[config.mk]
export PLATFORM = asap7
export DESIGN_NAME = score_digits
export DESIGN_NICKNAME = d
export VERILOG_FILES = /design/src/rtl/score_digits.sv
export SDC_FILE = /design/constraint.sdc
export NUM_CORES = 1
export LEC_CHECK = 0
export BUFFER_PORTS_ARGS = -buffer_cell BUFx2_ASAP7_75t_R
export CAP_MARGIN = 10
export CORE_AREA = 3 3 16.9 17.1
export CORNER = TC
export CTS_BUF_LIST = BUFx8_ASAP7_75t_R
export DETAILED_ROUTE_END_ITERATION = 10
export DIE_AREA = 0 0 19.9 20.1
export GPL_TIMING_DRIVEN = 0
export MAX_ROUTING_LAYER = M5
export PLACE_DENSITY = 0.9
export SLEW_MARGIN = 20
export SYNTH_ARGS = -nofsm -noshare
export SYNTH_HDL_FRONTEND = slang
export SYNTH_SLANG_ARGS = --single-unit
[constraint.sdc]
# times in ps, capacitances in fF
create_clock -name pixel_clk -period 740 [get_ports pixel_clk]
set_input_delay 148 -clock pixel_clk [delete_from_list [all_inputs] [get_ports pixel_clk]]
set_output_delay 148 -clock pixel_clk [all_outputs]
set_load 2 [all_outputs]
[src/rtl/score_digits.sv]
// Four-digit score overlay: double-dabble binary-to-BCD converter, vsync-synchronised digit
// update and a 5-stage glyph-ROM pixel pipeline. Define SCORE_LZ_BLANK_EN to blank leading zeros.
module score_digits #(
    parameter logic [10:0] X0     = 11'd40,
    parameter logic [9:0]  Y0     = 10'd20,
    parameter int unsigned WIDTH  = 25,
    parameter int unsigned HEIGHT = 52,
    parameter int unsigned GAP    = 5,
    parameter logic [23:0] COLOR  = 24'hFF_FF_FF
) (
    input  logic        pixel_clk,
    input  logic        reset,
    input  logic [10:0] hcount,
    input  logic [9:0]  vcount,
    input  logic        hsync,
    input  logic        vsync,
    input  logic        blank,
    input  logic [13:0] score,
    input  logic        score_valid,
    output logic        busy,
    output logic [13:0] rom_addr,
    input  logic        rom_data,
    output logic [23:0] pixel,
    output logic        hsync_out,
    output logic        vsync_out,
    output logic        blank_out
);

    typedef enum logic [1:0] {StIdle, StShift, StCommit} state_e;

    state_e      state_q, state_d;
    logic        start_q;
    logic [13:0] score_q;
    logic [13:0] bin_q, bin_d;
    logic [15:0] bcd_q, bcd_d;
    logic [3:0]  cnt_q, cnt_d;
    logic        commit;
    logic [15:0] adj;

    logic        pending_q;
    logic        vs_prev_q;
    logic        vs_fall;
    logic [3:0]  pend_q [4];
    logic [3:0]  disp_q [4];
    logic [3:0]  lit;

    logic        hit;
    logic [1:0]  idx;
    logic [10:0] lx;
    logic [9:0]  ly;
    logic [31:0] base;
    logic [31:0] hc;
    logic [31:0] vc;

    logic        in_box1_q, in_box2_q, in_box3_q, in_box4_q;
    logic [1:0]  idx1_q;
    logic [10:0] lx1_q;
    logic [9:0]  ly1_q;
    logic [13:0] rom_addr_q;
    logic [23:0] pixel_q;
    logic [4:0]  hs_dly_q, vs_dly_q, bl_dly_q;

    // A one-cycle start register sits ahead of the FSM, so busy spans 1 + 14 + 1 cycles.
    assign busy    = start_q || (state_q != StIdle);
    assign vs_fall = vs_prev_q && !vsync;

    always_ff @(posedge pixel_clk) begin
        if (reset) begin
            state_q <= StIdle;
            start_q <= 1'b0;
            score_q <= '0;
            bin_q   <= '0;
            bcd_q   <= '0;
            cnt_q   <= '0;
        end else begin
            state_q <= state_d;
            bin_q   <= bin_d;
            bcd_q   <= bcd_d;
            cnt_q   <= cnt_d;
            start_q <= score_valid && !busy;
            if (score_valid && !busy) begin
                score_q <= (score > 14'd9999) ? 14'd9999 : score;
            end
        end
    end

    always_comb begin
        state_d = state_q;
        bin_d   = bin_q;
        bcd_d   = bcd_q;
        cnt_d   = cnt_q;
        commit  = 1'b0;
        adj     = bcd_q;
        unique case (state_q)
            StIdle: begin
                if (start_q) begin
                    state_d = StShift;
                    bin_d   = score_q;
                    bcd_d   = '0;
                    cnt_d   = '0;
                end
            end
            StShift: begin
                for (int n = 0; n < 4; n++) begin
                    if (adj[n*4 +: 4] >= 4'd5) adj[n*4 +: 4] = adj[n*4 +: 4] + 4'd3;
                end
                {bcd_d, bin_d} = {adj[14:0], bin_q, 1'b0};
                cnt_d = cnt_q + 4'd1;
                if (cnt_q == 4'd13) state_d = StCommit;
            end
            StCommit: begin
                commit  = 1'b1;
                state_d = StIdle;
            end
            default: state_d = StIdle;
        endcase
    end

    // A commit landing on the vsync edge is shown immediately and never left pending.
    always_ff @(posedge pixel_clk) begin
        if (reset) begin
            pending_q <= 1'b0;
            vs_prev_q <= 1'b1;
            for (int k = 0; k < 4; k++) begin
                pend_q[k] <= '0;
                disp_q[k] <= '0;
            end
        end else begin
            vs_prev_q <= vsync;
            if (commit) begin
                pending_q <= !vs_fall;
                for (int k = 0; k < 4; k++) pend_q[k] <= bcd_q[(3-k)*4 +: 4];
            end else if (vs_fall) begin
                pending_q <= 1'b0;
            end
            if (vs_fall && commit) begin
                for (int k = 0; k < 4; k++) disp_q[k] <= bcd_q[(3-k)*4 +: 4];
            end else if (vs_fall && pending_q) begin
                for (int k = 0; k < 4; k++) disp_q[k] <= pend_q[k];
            end
        end
    end

`ifdef SCORE_LZ_BLANK_EN
    always_comb begin
        lit    = 4'b0000;
        lit[0] = (disp_q[0] != 4'd0);
        lit[1] = lit[0] || (disp_q[1] != 4'd0);
        lit[2] = lit[1] || (disp_q[2] != 4'd0);
        lit[3] = 1'b1;
    end
`else
    assign lit = 4'b1111;
`endif

    always_comb begin
        hc   = 32'(hcount);
        vc   = 32'(vcount);
        hit  = 1'b0;
        idx  = 2'd0;
        lx   = '0;
        base = '0;
        ly   = 10'(vc - 32'(Y0));
        if (vc >= 32'(Y0) && vc < 32'(Y0) + HEIGHT) begin
            for (int k = 0; k < 4; k++) begin
                base = 32'(X0) + 32'(k) * (WIDTH + GAP);
                if (hc >= base && hc < base + WIDTH) begin
                    hit = 1'b1;
                    idx = 2'(k);
                    lx  = 11'(hc - base);
                end
            end
        end
    end

    always_ff @(posedge pixel_clk) begin
        if (reset) begin
            in_box1_q  <= 1'b0;
            in_box2_q  <= 1'b0;
            in_box3_q  <= 1'b0;
            in_box4_q  <= 1'b0;
            idx1_q     <= '0;
            lx1_q      <= '0;
            ly1_q      <= '0;
            rom_addr_q <= '0;
            pixel_q    <= '0;
            hs_dly_q   <= '1;
            vs_dly_q   <= '1;
            bl_dly_q   <= '1;
        end else begin
            in_box1_q  <= hit;
            idx1_q     <= idx;
            lx1_q      <= lx;
            ly1_q      <= ly;
            // Blanked leading zeros still address the ROM; only the pixel is suppressed.
            in_box2_q  <= in_box1_q && lit[idx1_q];
            rom_addr_q <= in_box1_q ? (14'(disp_q[idx1_q]) * 14'(WIDTH * HEIGHT)
                                       + 14'(ly1_q) * 14'(WIDTH) + 14'(lx1_q)) : 14'd0;
            in_box3_q  <= in_box2_q;
            in_box4_q  <= in_box3_q;
            pixel_q    <= (in_box4_q && rom_data && !bl_dly_q[3]) ? COLOR : 24'd0;
            hs_dly_q   <= {hs_dly_q[3:0], hsync};
            vs_dly_q   <= {vs_dly_q[3:0], vsync};
            bl_dly_q   <= {bl_dly_q[3:0], blank};
        end
    end

    assign rom_addr  = rom_addr_q;
    assign pixel     = pixel_q;
    assign hsync_out = hs_dly_q[4];
    assign vsync_out = vs_dly_q[4];
    assign blank_out = bl_dly_q[4];

endmodule
# Word level (Yosys, flattened, before mapping)
# Memory sizes are Yosys's and may differ from the RTL's. A register that Yosys moved wholly into a read port is not among the register bits.
# Index checks and enable logic that the tools add are counted.
# word_totals
register_bits	133
mem_bits_rw	32
in_bits	42
out_inout_bits	42
word_cells	152
mem_count	2
# op_classes
add_sub_neg	12
multipliers	2
magnitude_cmp	16
n_eq_ne	5
mux	56
bitwise_logic	14
reduce_logical	25
# memory_table
name	depth	width	read_ports	rd_ports_with_merged_regs	write_ports	line_no	source
disp_q	4	4	1	1	4	44	logic [3:0] disp_q [4];
pend_q	4	4	4	0	4	43	logic [3:0] pend_q [4];
# op_table
cell	count
4-bit 2-to-1 mux	16
11-bit 2-to-1 mux	4
11-bit by 7-bit < comparator with 1-bit output (second input constant)	3
16-bit one-hot mux with 2 select lines	1
14-bit 2-to-1 mux	2
14-bit one-hot mux with 2 select lines	1
24-bit 2-to-1 mux	1
11-bit by 7-bit >= comparator with 1-bit output (second input constant)	2
11-bit by 7-bit subtractor with 11-bit output (second input constant)	2
1-bit 2-to-1 mux	21
4-bit by 3-bit >= comparator with 1-bit output (second input constant)	4
16-bit 2-to-1 mux	1
14-bit by 11-bit adder with 14-bit output	1
14-bit adder	1
14-bit > comparator (second input constant)	1
10-bit by 5-bit multiplier with 14-bit output (second input constant)	1
4-bit by 2-bit adder with 4-bit output (second input constant)	3
1-bit logical AND	12
4-bit by 9-bit multiplier with 12-bit output (second input constant)	1
1-bit bitwise OR	12
11-bit by 6-bit >= comparator with 1-bit output (second input constant)	1
11-bit by 8-bit >= comparator with 1-bit output (second input constant)	1
11-bit by 8-bit < comparator with 1-bit output (second input constant)	1
11-bit by 6-bit subtractor with 11-bit output (second input constant)	1
other kinds (23)	36

# Logic depth before layout (Yosys ltp)
# Gate-level depths: netlist of run 1.
# depth
depth_word	8
mapped_depth	20

# Worst setup path after synthesis of run 1
# Ideal clock, no wire load.
# synth_timing
kind	reg2reg
startpoint	reg ly1_q[1]
endpoint	reg rom_addr_q[12], in the netlist rom_addr[12]
setup_ps	17.0
arrival_time_ps	596.5
required_ps	723.0
path_slack_ps	126.5
path_stages_with_launch	17
synth_period_minus_slack_ps	613.5
cell_sequence	DFFHQNx1 > BUFx2 > XOR2x2 > FAx1 > XOR2x2 > FAx1 > FAx1 > INVx1 > FAx1 > INVx1 > OR5x1 > OA211x2 > AOI221x1 > OR3x1 > OA211x2 > OR2x2 > AO21x2
# synth_via
elab_chain_cells	3
# synth_lines
item	line_no	source
start, declared	58	logic [9:0] ly1_q;
start signal, assigned	194	ly1_q <= ly;
10-bit by 5-bit multiplier with 14-bit output	198	+ 14'(ly1_q) * 14'(WIDTH) + 14'(lx1_q)) : 14'd0;
14-bit adder	198	
14-bit by 11-bit adder with 14-bit output	198	
end signal, assigned	197	rom_addr_q <= in_box1_q ? (14'(disp_q[idx1_q]) * 14'(WIDTH * HEIGHT)
end, declared	59	logic [13:0] rom_addr_q;
# Every way passes these cells.
# A chain may end at the register's enable or synchronous reset.

# Worst setup path in the final report of run 1
# Ends and elaborated chain as after synthesis.

==> summary.txt, run 1 <==
Synthesis
  • Top cells by area, synth: DFFHQNx1 (33%), BUFx2 (4.6%), NAND2x1 (4.5%), INVx1 (3.9%), OA211x2 (3.9%)
  • FF+latch count, synth: 135
  • Cell variety after synth: 46
  • Post-Syn Area: 118 sq um
  • Post-Syn Nets: 947
  • Syn_area_per_cell: 0.132 sq um
  • Main synth FF type: DFFHQNx1
  • Share of the yosys chip area belonging to registers: 33.4%
  • Yosys warnings: 1
  • Area share of the largest cell type after synthesis: 33.4%
  • Async SR Flop Fraction: 0%
  • Synthesized instance count: 893
  • Leading area contributor after synthesis: DFFHQNx1

Setup path
  • Crit Reg-Reg Endpoint: rom_addr[12]$_SDFF_PP0_
  • RR Startpoint: ly1_q[1]$_SDFF_PP0_
  • FF-to-FF setup slack: 75 ps
  • Slowest stage cell, crit path: FAx1
  • Most used cell, CP: FAx1
  • FF-to-FF path depth: 16
  • Worst path cell trace: BUFx2 -> XOR2x2 -> FAx1 -> XOR2x2 -> FAx1 -> FAx1 -> INVx1 -> FAx1 -> INVx1 -> OR5x1 -> OA211x2 -> AOI221x1 -> OR3x1 -> OA211x2 -> OR2x2 -> AO21x2
  • Worst Setup SP: ly1_q[1]$_SDFF_PP0_
  • CP arrival: 716 ps
  • Crit path kind: reg2reg
  • CP endpoint kind: flop
  • Max incr delay on CP: 83 ps
  • Required @ worst endpoint: 791 ps
  • Crit path max fanout: 10
  • Nature of the critical path startpoint: flop

Finish
  • Antenna diodes: 0
  • Non-filler instance count after layout: 1,108
  • Fill cell count: 886
  • P&R area growth vs syn: 11.9%
  • Commonest non-fill, non-tap cell in the layout: BUFx2
  • Most frequent cells in the layout: BUFx2 (155), DFFHQNx1 (135), INVx1 (105), NAND2x1 (61), AND2x2 (51)
  • Share of layout cells above drive strength 1: 42.3%
  • Nets: 1,047

CTS
  • CTS resizes: 0
  • CTS max path bufs: 2
  • Hold Buf Count CTS: 0
  • Clock-pin slew on the worst setup and hold paths: 17 ps
  • CTS tree: built
  • Clock Latency Late Sink: 64 ps
  • H-tree lvl count: 4
  • Number of CTS-inserted buffers: 17
  • CTS root buf: BUFx8
  • Setup Buffers After CTS: 0
  • Clock net sink count: 135

STA
  • Slew @ Worst Pin: 135 ps
  • Final Hold Violating Endpoints: 0
  • Final Cycle Share: 89.8%
  • Finish-stage setup viols: 0
  • Final Max Tran Viols: 0
  • Clk_skew: 4.15 ps
  • RSZ-0062 raised after global routing: no
  • Fmax: 1.50 GHz
  • Tmin final: 665 ps
  • Max-slew headroom: 58.0%
  • Fin Setup TNS: 0 ps

Hold path
  • WHS Endpoint: bl_dly_q[2]$_SDFF_PP1_
  • WHS Path Cells: 1
  • Hold wc startpoint: bl_dly_q[1]$_SDFF_PP1_
  • Hold Crit Class: reg2reg

Floorplan
  • Die Ht: 20.1 microns
  • Initial core utilization: 61.9%
  • Die area: 400 sq um
  • Row count: 51
  • Core ar.: 190 sq um
  • IO Pins: 84
  • Chip width: 19.9 microns

Pwr
  • PwrDens: 3900 nW/um^2
  • Max IR drop VDD: 1.93 mV
  • Pleak: 121 nW

Placement
  • DP HPWL: 1740 microns
  • Dpl cells: 1,076
  • GP Congestion: 0.586
  • IO buf count: 81

Global routing
  • Largest net degree at the start of global routing: 25
  • Global route overflow: 0
  • First-pass GRT wire length: 3550 microns
  • GRT Total Usage: 8.58%
  • Vias in the first global route: 7,522

Drt
  • Vias/cell: 7.31
  • Starting DRT DRC Count: 278
  • Drt total wl: 2200 microns
  • Pre-Repair DR Iteration Count: 4
  • Antenna Nets Post-Route: 0
  • Routed via count: 8,094
  • DR WL/cell: 1.99 microns
  • DRC viols: 0

Job
  • Max-cap viol count: 0

Status
  • Outcome: finished, final reports clean
[report_power, final]
group          total [mW]  internal [mW]  switching [mW]
registers           0.229          0.224         0.00487
clock network       0.190         0.0935          0.0965
logic              0.0955         0.0460          0.0494
total               0.514          0.363           0.151
[synthesized netlist by cell type (all sizes together), types with 16 or more instances]
| master | number |
|---|---|
| AND3 | 21 |
| AOI211 | 23 |
| OA33 | 16 |
| AO21 | 51 |
| OA211 | 39 |
| DFFHQN | 135 |
| OAI22 | 23 |
| AND2 | 56 |
| OAI21 | 19 |
| OA21 | 20 |
| OR3 | 27 |
| XNOR2 | 28 |
| INV | 108 |
| NOR2 | 21 |
| NAND2 | 61 |
| OR2 | 23 |
| BUF | 79 |
[routing by layer]
metal	wire length (microns)	GRT usage, %
M3	1160	14.2
M5	133	2.76
M2	721	12.7
M4	188	2.26
M7	0	-
M6	0	-
[through the flow]
step	utilization, %	cell area [sq um]	power (mW)	setup slack [ps]	hold WS (ps)
after floorplan	-	118	0.318	126	45.7
after global placement	66.6	127	0.330	87.2	46.0
after detailed placement	66.6	127	0.331	77.9	46.0
after CTS	69.3	132	0.515	70.0	43.9
after global routing	69.3	132	0.526	43.0	45.5
final	69.3	132	0.514	75.3	43.6
[critical path, delay by kind of cell (launching register included)]
kind	cells	cell delay, ps
buf+inv	3	88
xor+xnor	2	81
flops	1	56
compound gates	4	113
simple gates	3	87
fa+ha+maj	4	223
[sequential cells by signal (all words and copies together), names as in the netlist, named ones only]
signal / flops
pending_q: 1
disp_q: 16
bcd_q: 16
pend_q: 16
bin_q: 14
ly1_q: 10
in_box2_q: 1
in_box4_q: 1
rom_addr: 14
pixel: 1
cnt_q: 4
bl_dly_q: 5
lx1_q: 5
score_q: 14
hs_dly_q: 5
vs_dly_q: 5
in_box1_q: 1
start_q: 1
in_box3_q: 1
state_q: 2
[worst max path at each step]
stage | to | slack (ps) | depth (start not counted)
after detailed placement | rom_addr[12]$_SDFF_PP0_ | 78 | 16
after CTS | rom_addr[12]$_SDFF_PP0_ | 70 | 16
after floorplan | rom_addr[12]$_SDFF_PP0_ | 126 | 16
after global placement | rom_addr[12]$_SDFF_PP0_ | 87 | 16
after global routing | rom_addr[12]$_SDFF_PP0_ | 43 | 16
final | rom_addr[12]$_SDFF_PP0_ | 75 | 16
[cell families (layout without fill, tap and decap cells)]
group,count (synthesis),after routing,share of synthesized area [%]
AOI/OAI and AO/OA,265,265,29.4
xor gates and xnor gates,42,42,5.71
adders and majority gates,21,21,3.08
buffers and inverters,187,300,9.37
DFF,135,135,33.4
and+or+nand+nor,243,243,19.1
[layout make-up]
type / instances / area [sq um] / area share [%]
plain buffers: 79 / 6.24 / 4.73
clock buffers: 18 / 3.15 / 2.39
clock inverters: 14 / 2.06 / 1.56
inverters: 108 / 4.81 / 3.64
multi-input cells: 571 / 67.5 / 51.1
flip-flops and latches: 135 / 39.4 / 29.8
well taps: 102 / 2.97 / 2.25
repair buffers: 81 / 5.90 / 4.47
Power figures use the tool's default switching activity.
==> run 2, diff against run 1 <==
==> constraint.sdc (replaced) <==
# times in ps, capacitances in fF
create_clock -name pixel_clk -period 640 [get_ports pixel_clk]
set_input_delay 128 -clock pixel_clk [delete_from_list [all_inputs] [get_ports pixel_clk]]
set_output_delay 128 -clock pixel_clk [all_outputs]
set_load 2 [all_outputs]
==> summary.txt, run 2 (same netlist as run 1, synthesis figures left out) <==
Hold path
  • Hold wc startpoint: bl_dly_q[1]$_SDFF_PP1_
  • Hold Crit Class: reg2reg

Placement
  • IO buf count: 81
  • Place WS: -22.1 ps
  • DP HPWL: 1740 microns
  • Dpl cells: 1,076
  • GP Congestion: 0.586

CTS
  • CTS tree: built
  • CTS max path bufs: 2
  • Number of CTS-inserted buffers: 17
  • CTS root buf: BUFx8
  • H-tree lvl count: 4
  • Hold Buf Count CTS: 0
  • Clock-pin slew on the worst setup and hold paths: 17 ps
  • Clock Latency Late Sink: 64 ps
  • Clock net sink count: 135

Floorplan
  • Initial core utilization: 61.9%
  • IO Pins: 84
  • Chip width: 19.9 microns
  • Core ar.: 190 sq um
  • Row count: 51
  • Die area: 400 sq um
  • Die Ht: 20.1 microns

Drt
  • DR WL/cell: 1.99 microns
  • DRC viols: 0
  • Antenna Nets Post-Route: 0
  • Drt total wl: 2220 microns
  • Vias/cell: 7.27
  • Routed via count: 8,104
  • Starting DRT DRC Count: 254
  • Pre-Repair DR Iteration Count: 4

STA
  • Finish-stage setup viols: 0
  • Max-slew headroom: 57.9%
  • Clk_skew: 4.29 ps
  • Fin Setup TNS: 0 ps
  • Slew @ Worst Pin: 135 ps
  • Final Max Tran Viols: 0
  • Final Hold Violating Endpoints: 0
  • Fin worst setup slack: 7.03 ps
  • Tmin final: 633 ps
  • Final Cycle Share: 98.9%
  • Fmax: 1.58 GHz

Setup path
  • Required @ worst endpoint: 691 ps
  • CP endpoint kind: flop
  • CP arrival: 684 ps
  • FF-to-FF setup slack: 7 ps
  • Crit Reg-Reg Endpoint: rom_addr[12]$_SDFF_PP0_
  • Crit path kind: reg2reg
  • Worst Setup SP: ly1_q[4]$_SDFF_PP0_
  • Crit path max fanout: 6
  • Nature of the critical path startpoint: flop
  • FF-to-FF path depth: 15
  • RR Startpoint: ly1_q[4]$_SDFF_PP0_
  • Worst setup path end: rom_addr[12]$_SDFF_PP0_

Job
  • Max-cap viol count: 0

Finish
  • P&R area growth vs syn: 12.6%
  • Fin util: 69.8%
  • Commonest non-fill, non-tap cell in the layout: BUFx2
  • Nets: 1,054
  • Fill cell count: 880
  • Non-filler instance count after layout: 1,115
  • Most frequent cells in the layout: BUFx2 (154), DFFHQNx1 (133), INVx1 (105), NAND2x1 (61)
  • Antenna diodes: 0
  • Biggest regs: bcd_q (16), disp_q (16), pend_q (16)
  • Share of layout cells above drive strength 1: 42.9%

Global routing
  • Vias in the first global route: 7,560
  • Global route overflow: 0
  • Largest net degree at the start of global routing: 25
  • First-pass GRT wire length: 3560 microns
  • GRT Total Usage: 8.63%

Pwr
  • PwrDens: 4490 nW/um^2
  • Pwr Total: 0.597 mW
  • Pleak: 122 nW
  • Max IR drop VDD: 2.32 mV

Status
  • Outcome: finished, final reports clean
## run 2: what timing repair did
action	4_1_cts	5_1_grt
endpoints found under the setup margin	2	1
setup buffers	4	3
gates resized for setup	0	6
pin swaps	4	4
## run 2: metal layers
metal  vias up  wire length, microns  GRT usage (%)
M1        3310                     -              -
M2        4287                   716           12.7
M3         416                  1180           14.4
M4          91                   193           2.27
M5           0                   132           2.74
M6           0                     0              -
M7           -                     0              -
## run 2: worst min-delay path by stage
stage | end | slack, ps | cells past startpoint
finish | bl_dly_q[2]$_SDFF_PP1_ | 44 | 1
global route | bl_dly_q[2]$_SDFF_PP1_ | 45 | 1
CTS | bl_dly_q[2]$_SDFF_PP1_ | 44 | 1
detailed placement | bl_dly_q[2]$_SDFF_PP1_ | 46 | 1
global placement | bl_dly_q[3]$_SDFF_PP1_ | 46 | 1
floorplan | bl_dly_q[1]$_SDFF_PP1_ | 46 | 1
## run 2: metrics by stage
| stage | instance area, sq um | hold slack (ps) |
|---|---|---|
| 5_1_grt | 133 | 45.5 |
| 6_report | 133 | 43.7 |
| 3_3_place_gp | 127 | 46.0 |
| 2_1_floorplan | 118 | 45.7 |
| 4_1_cts | 132 | 43.9 |
| 3_5_place_dp | 127 | 46.0 |
## run 2: worst max-delay path, stage by stage (launching register included)
cell and delay, ps:
DFFHQNx1 67, INVx1 44, FAx1 80, XOR2x2 40, FAx1 67, FAx1 34
INVx1 26, FAx1 34, INVx1 23, OR5x1 40, OA211x2 44, AOI221x1 18
OR3x1 25, OA211x2 32, OR2x2 22, AO21x2 19
## run 2: area by class of cell
class / count / area [sq um] / area share (%)
Timing Repair Buffer: 88 / 6.52 / 4.91
Clock buffer: 18 / 3.15 / 2.37
Sequential cell: 135 / 39.4 / 29.7
Multi-Input combinational cell: 571 / 67.6 / 50.9
Tap cell: 102 / 2.97 / 2.24
Buffer: 79 / 6.31 / 4.75
Clock inverter: 14 / 2.06 / 1.55
Inverter: 108 / 4.81 / 3.62
## run 2: where the power goes
group	switching (mW)	total [mW]	internal [mW]
sequential	0.00565	0.265	0.259
combinational	0.0575	0.112	0.0547
clock	0.112	0.220	0.108
==> run 3, diff against run 2 <==
--- a/config.mk
+++ b/config.mk
@@ -7,14 +7,14 @@
 export LEC_CHECK = 0
 export BUFFER_PORTS_ARGS = -buffer_cell BUFx2_ASAP7_75t_R
 export CAP_MARGIN = 10
-export CORE_AREA = 3 3 16.9 17.1
+export CORE_AREA = 3 3 18.8 19
 export CORNER = TC
 export CTS_BUF_LIST = BUFx8_ASAP7_75t_R
 export DETAILED_ROUTE_END_ITERATION = 10
-export DIE_AREA = 0 0 19.9 20.1
+export DIE_AREA = 0 0 21.8 22
 export GPL_TIMING_DRIVEN = 0
 export MAX_ROUTING_LAYER = M5
-export PLACE_DENSITY = 0.9
+export PLACE_DENSITY = 0.74
 export SLEW_MARGIN = 20
 export SYNTH_ARGS = -nofsm -noshare
 export SYNTH_HDL_FRONTEND = slang
==> summary.txt, run 3 (same netlist as run 1, synthesis figures left out) <==
Finish
  • P&R area growth vs syn: 13.8%
  • Area of the multi-input gates: 67.6 sq um
  • Sequential Area: 39.4 sq um
  • Commonest non-fill, non-tap cell in the layout: BUFx2
  • Share of layout cells above drive strength 1: 43.5%
  • Most frequent cells in the layout: BUFx2 (154), DFFHQNx1 (134), INVx1 (104), NAND2x1 (61)
  • Nets: 1,064
  • Antenna diodes: 0
  • Fill cell count: 1,244
  • Biggest regs: bcd_q (16), disp_q (16), pend_q (16)
  • Fin util: 54.4%
  • Final instance area: 134 sq um

Setup path
  • Critical path buffers and inverters: 3
  • Crit Reg-Reg Endpoint: rom_addr[12]$_SDFF_PP0_
  • RR Startpoint: ly1_q[1]$_SDFF_PP0_
  • CP endpoint kind: flop
  • FF-to-FF setup slack: 17 ps
  • Nature of the critical path startpoint: flop
  • Most used cell, CP: FAx1
  • Required @ worst endpoint: 691 ps
  • CP arrival: 674 ps
  • Crit path max fanout: 5
  • FF-to-FF path depth: 16
  • CP top delay family: adder cells
  • Slowest stage cell, crit path: FAx1
  • Crit path kind: reg2reg
  • Max incr delay on CP: 65 ps
  • Worst path cell trace: BUFx6f -> XOR2x2 -> FAx1 -> XOR2x2 -> FAx1 -> FAx1 -> INVx1 -> FAx1 -> INVx1 -> OR5x1 -> OA211x2 -> AOI221x1 -> OR3x1 -> OA211x2 -> OR2x2 -> AO21x2

Drt
  • Wire length on M4: 160 microns
  • DRC viols: 0
  • Routed via count: 8,051
  • DR WL/cell: 2.00 microns
  • Drt total wl: 2280 microns
  • Pre-Repair DR Iteration Count: 4
  • M3 wire len: 1200 microns
  • Starting DRT DRC Count: 235
  • Wl on M2: 806 microns
  • Vias/cell: 7.07
  • Antenna Nets Post-Route: 0

STA
  • Clk_skew: 5.57 ps
  • Slew @ Worst Pin: 134 ps
  • Final Max Tran Viols: 0
  • Finish-stage setup viols: 0
  • Tmin final: 623 ps
  • Final Cycle Share: 97.3%
  • Final Hold Violating Endpoints: 0
  • Fin worst setup slack: 17.2 ps
  • Fmax: 1.61 GHz
  • Max-slew headroom: 58.2%
  • Final hold slack: 42.4 ps

CTS
  • CTS max path bufs: 2
  • Hold Buf Count CTS: 0
  • H-tree lvl count: 4
  • CTS tree: built
  • Number of CTS-inserted buffers: 17
  • Clock net sink count: 135
  • CTS root buf: BUFx8
  • Clock-pin slew on the worst setup and hold paths: 19 ps
  • Clock Latency Late Sink: 65 ps

Pwr
  • Pleak: 124 nW
  • Max IR drop VDD: 2.35 mV
  • PwrDens: 4470 nW/um^2

Floorplan
  • Core ar.: 247 sq um
  • Initial core utilization: 47.8%
  • Die area: 480 sq um
  • Row count: 58
  • Die Ht: 22 microns
  • Chip width: 21.8 microns
  • IO Pins: 84

Placement
  • GP Congestion: 0.644
  • DP HPWL: 1810 microns
  • IO buf count: 81
  • Placed cell area: 127 sq um
  • Place WS: -18.8 ps

Hold path
  • WHS Path Cells: 1
  • Hold wc startpoint: vs_dly_q[1]$_SDFF_PP1_
  • WHS Endpoint: vs_dly_q[2]$_SDFF_PP1_
  • Hold Crit Class: reg2reg

Global routing
  • Vias in the first global route: 7,367
  • First-pass GRT wire length: 3630 microns
  • Largest net degree at the start of global routing: 25
  • Global route overflow: 0
  • GRT Total Usage: 7.42%

Job
  • Max-cap viol count: 0

Status
  • Outcome: finished, final reports clean
==> run 3: changes by cell type in the layout (fill, tap and decap cells not counted), sizes merged <==
| cell | before | now |
|---|---|---|
| BUF | 185 | 194 |
| INV | 119 | 120 |
==> run 3: worst max-delay path by stage <==
stage                               to  depth (start not counted)  slack (ps)                start
2_1_floorplan  rom_addr[12]$_SDFF_PP0_                         16          26  ly1_q[1]$_SDFF_PP0_
3_3_place_gp   rom_addr[12]$_SDFF_PP0_                         16         -13  ly1_q[1]$_SDFF_PP0_
3_5_place_dp   rom_addr[12]$_SDFF_PP0_                         16         -19  ly1_q[1]$_SDFF_PP0_
4_1_cts        rom_addr[12]$_SDFF_PP0_                         16           7  ly1_q[1]$_SDFF_PP0_
5_1_grt        rom_addr[12]$_SDFF_PP0_                         16          -7  ly1_q[1]$_SDFF_PP0_
6_report       rom_addr[12]$_SDFF_PP0_                         16          17  ly1_q[1]$_SDFF_PP0_
==> run 3: routing by layer <==
metal	global-route usage [%]	part of all wire, %
M2	11.2	35
M3	12.3	52
M4	1.86	7.0
M5	2.19	5.0
M6	-	0
M7	-	0
==> run 3: final cells by class <==
cell class | count | share of cell area (%)
Multi-Input combinational cell | 571 | 50.4
Sequential cell | 135 | 29.3
Clock buffer | 17 | 2.22
Clock inverter | 15 | 1.71
Inverter | 108 | 3.60
Buffer | 79 | 4.70
Timing Repair Buffer | 98 | 5.55
Tap cell | 116 | 2.52
==> run 3: where the power goes <==
part	internal [mW]	switching, mW	leakage (nW)
Combinational	0.0553	0.0573	88.1
Sequential	0.259	0.00561	29.8
Clock	0.106	0.118	6.18
==> run 3: timing repair <==
| action | in CTS | in global routing |
|---|---|---|
| pin swaps | 4 | 9 |
| setup endpoints to repair | 1 | 1 |
| setup buffers | 2 | 15 |
| gates resized for setup | 2 | 5 |
==> run 3: per-stage QoR <==
step	instances	setup TNS [ps]	power (mW)
global route	1139	-6.85	0.617
finish	1139	0	0.601
global placement	1090	-13.4	0.382
floorplan	893	0	0.368
CTS	1124	0	0.601
detailed placement	1090	-18.8	0.383
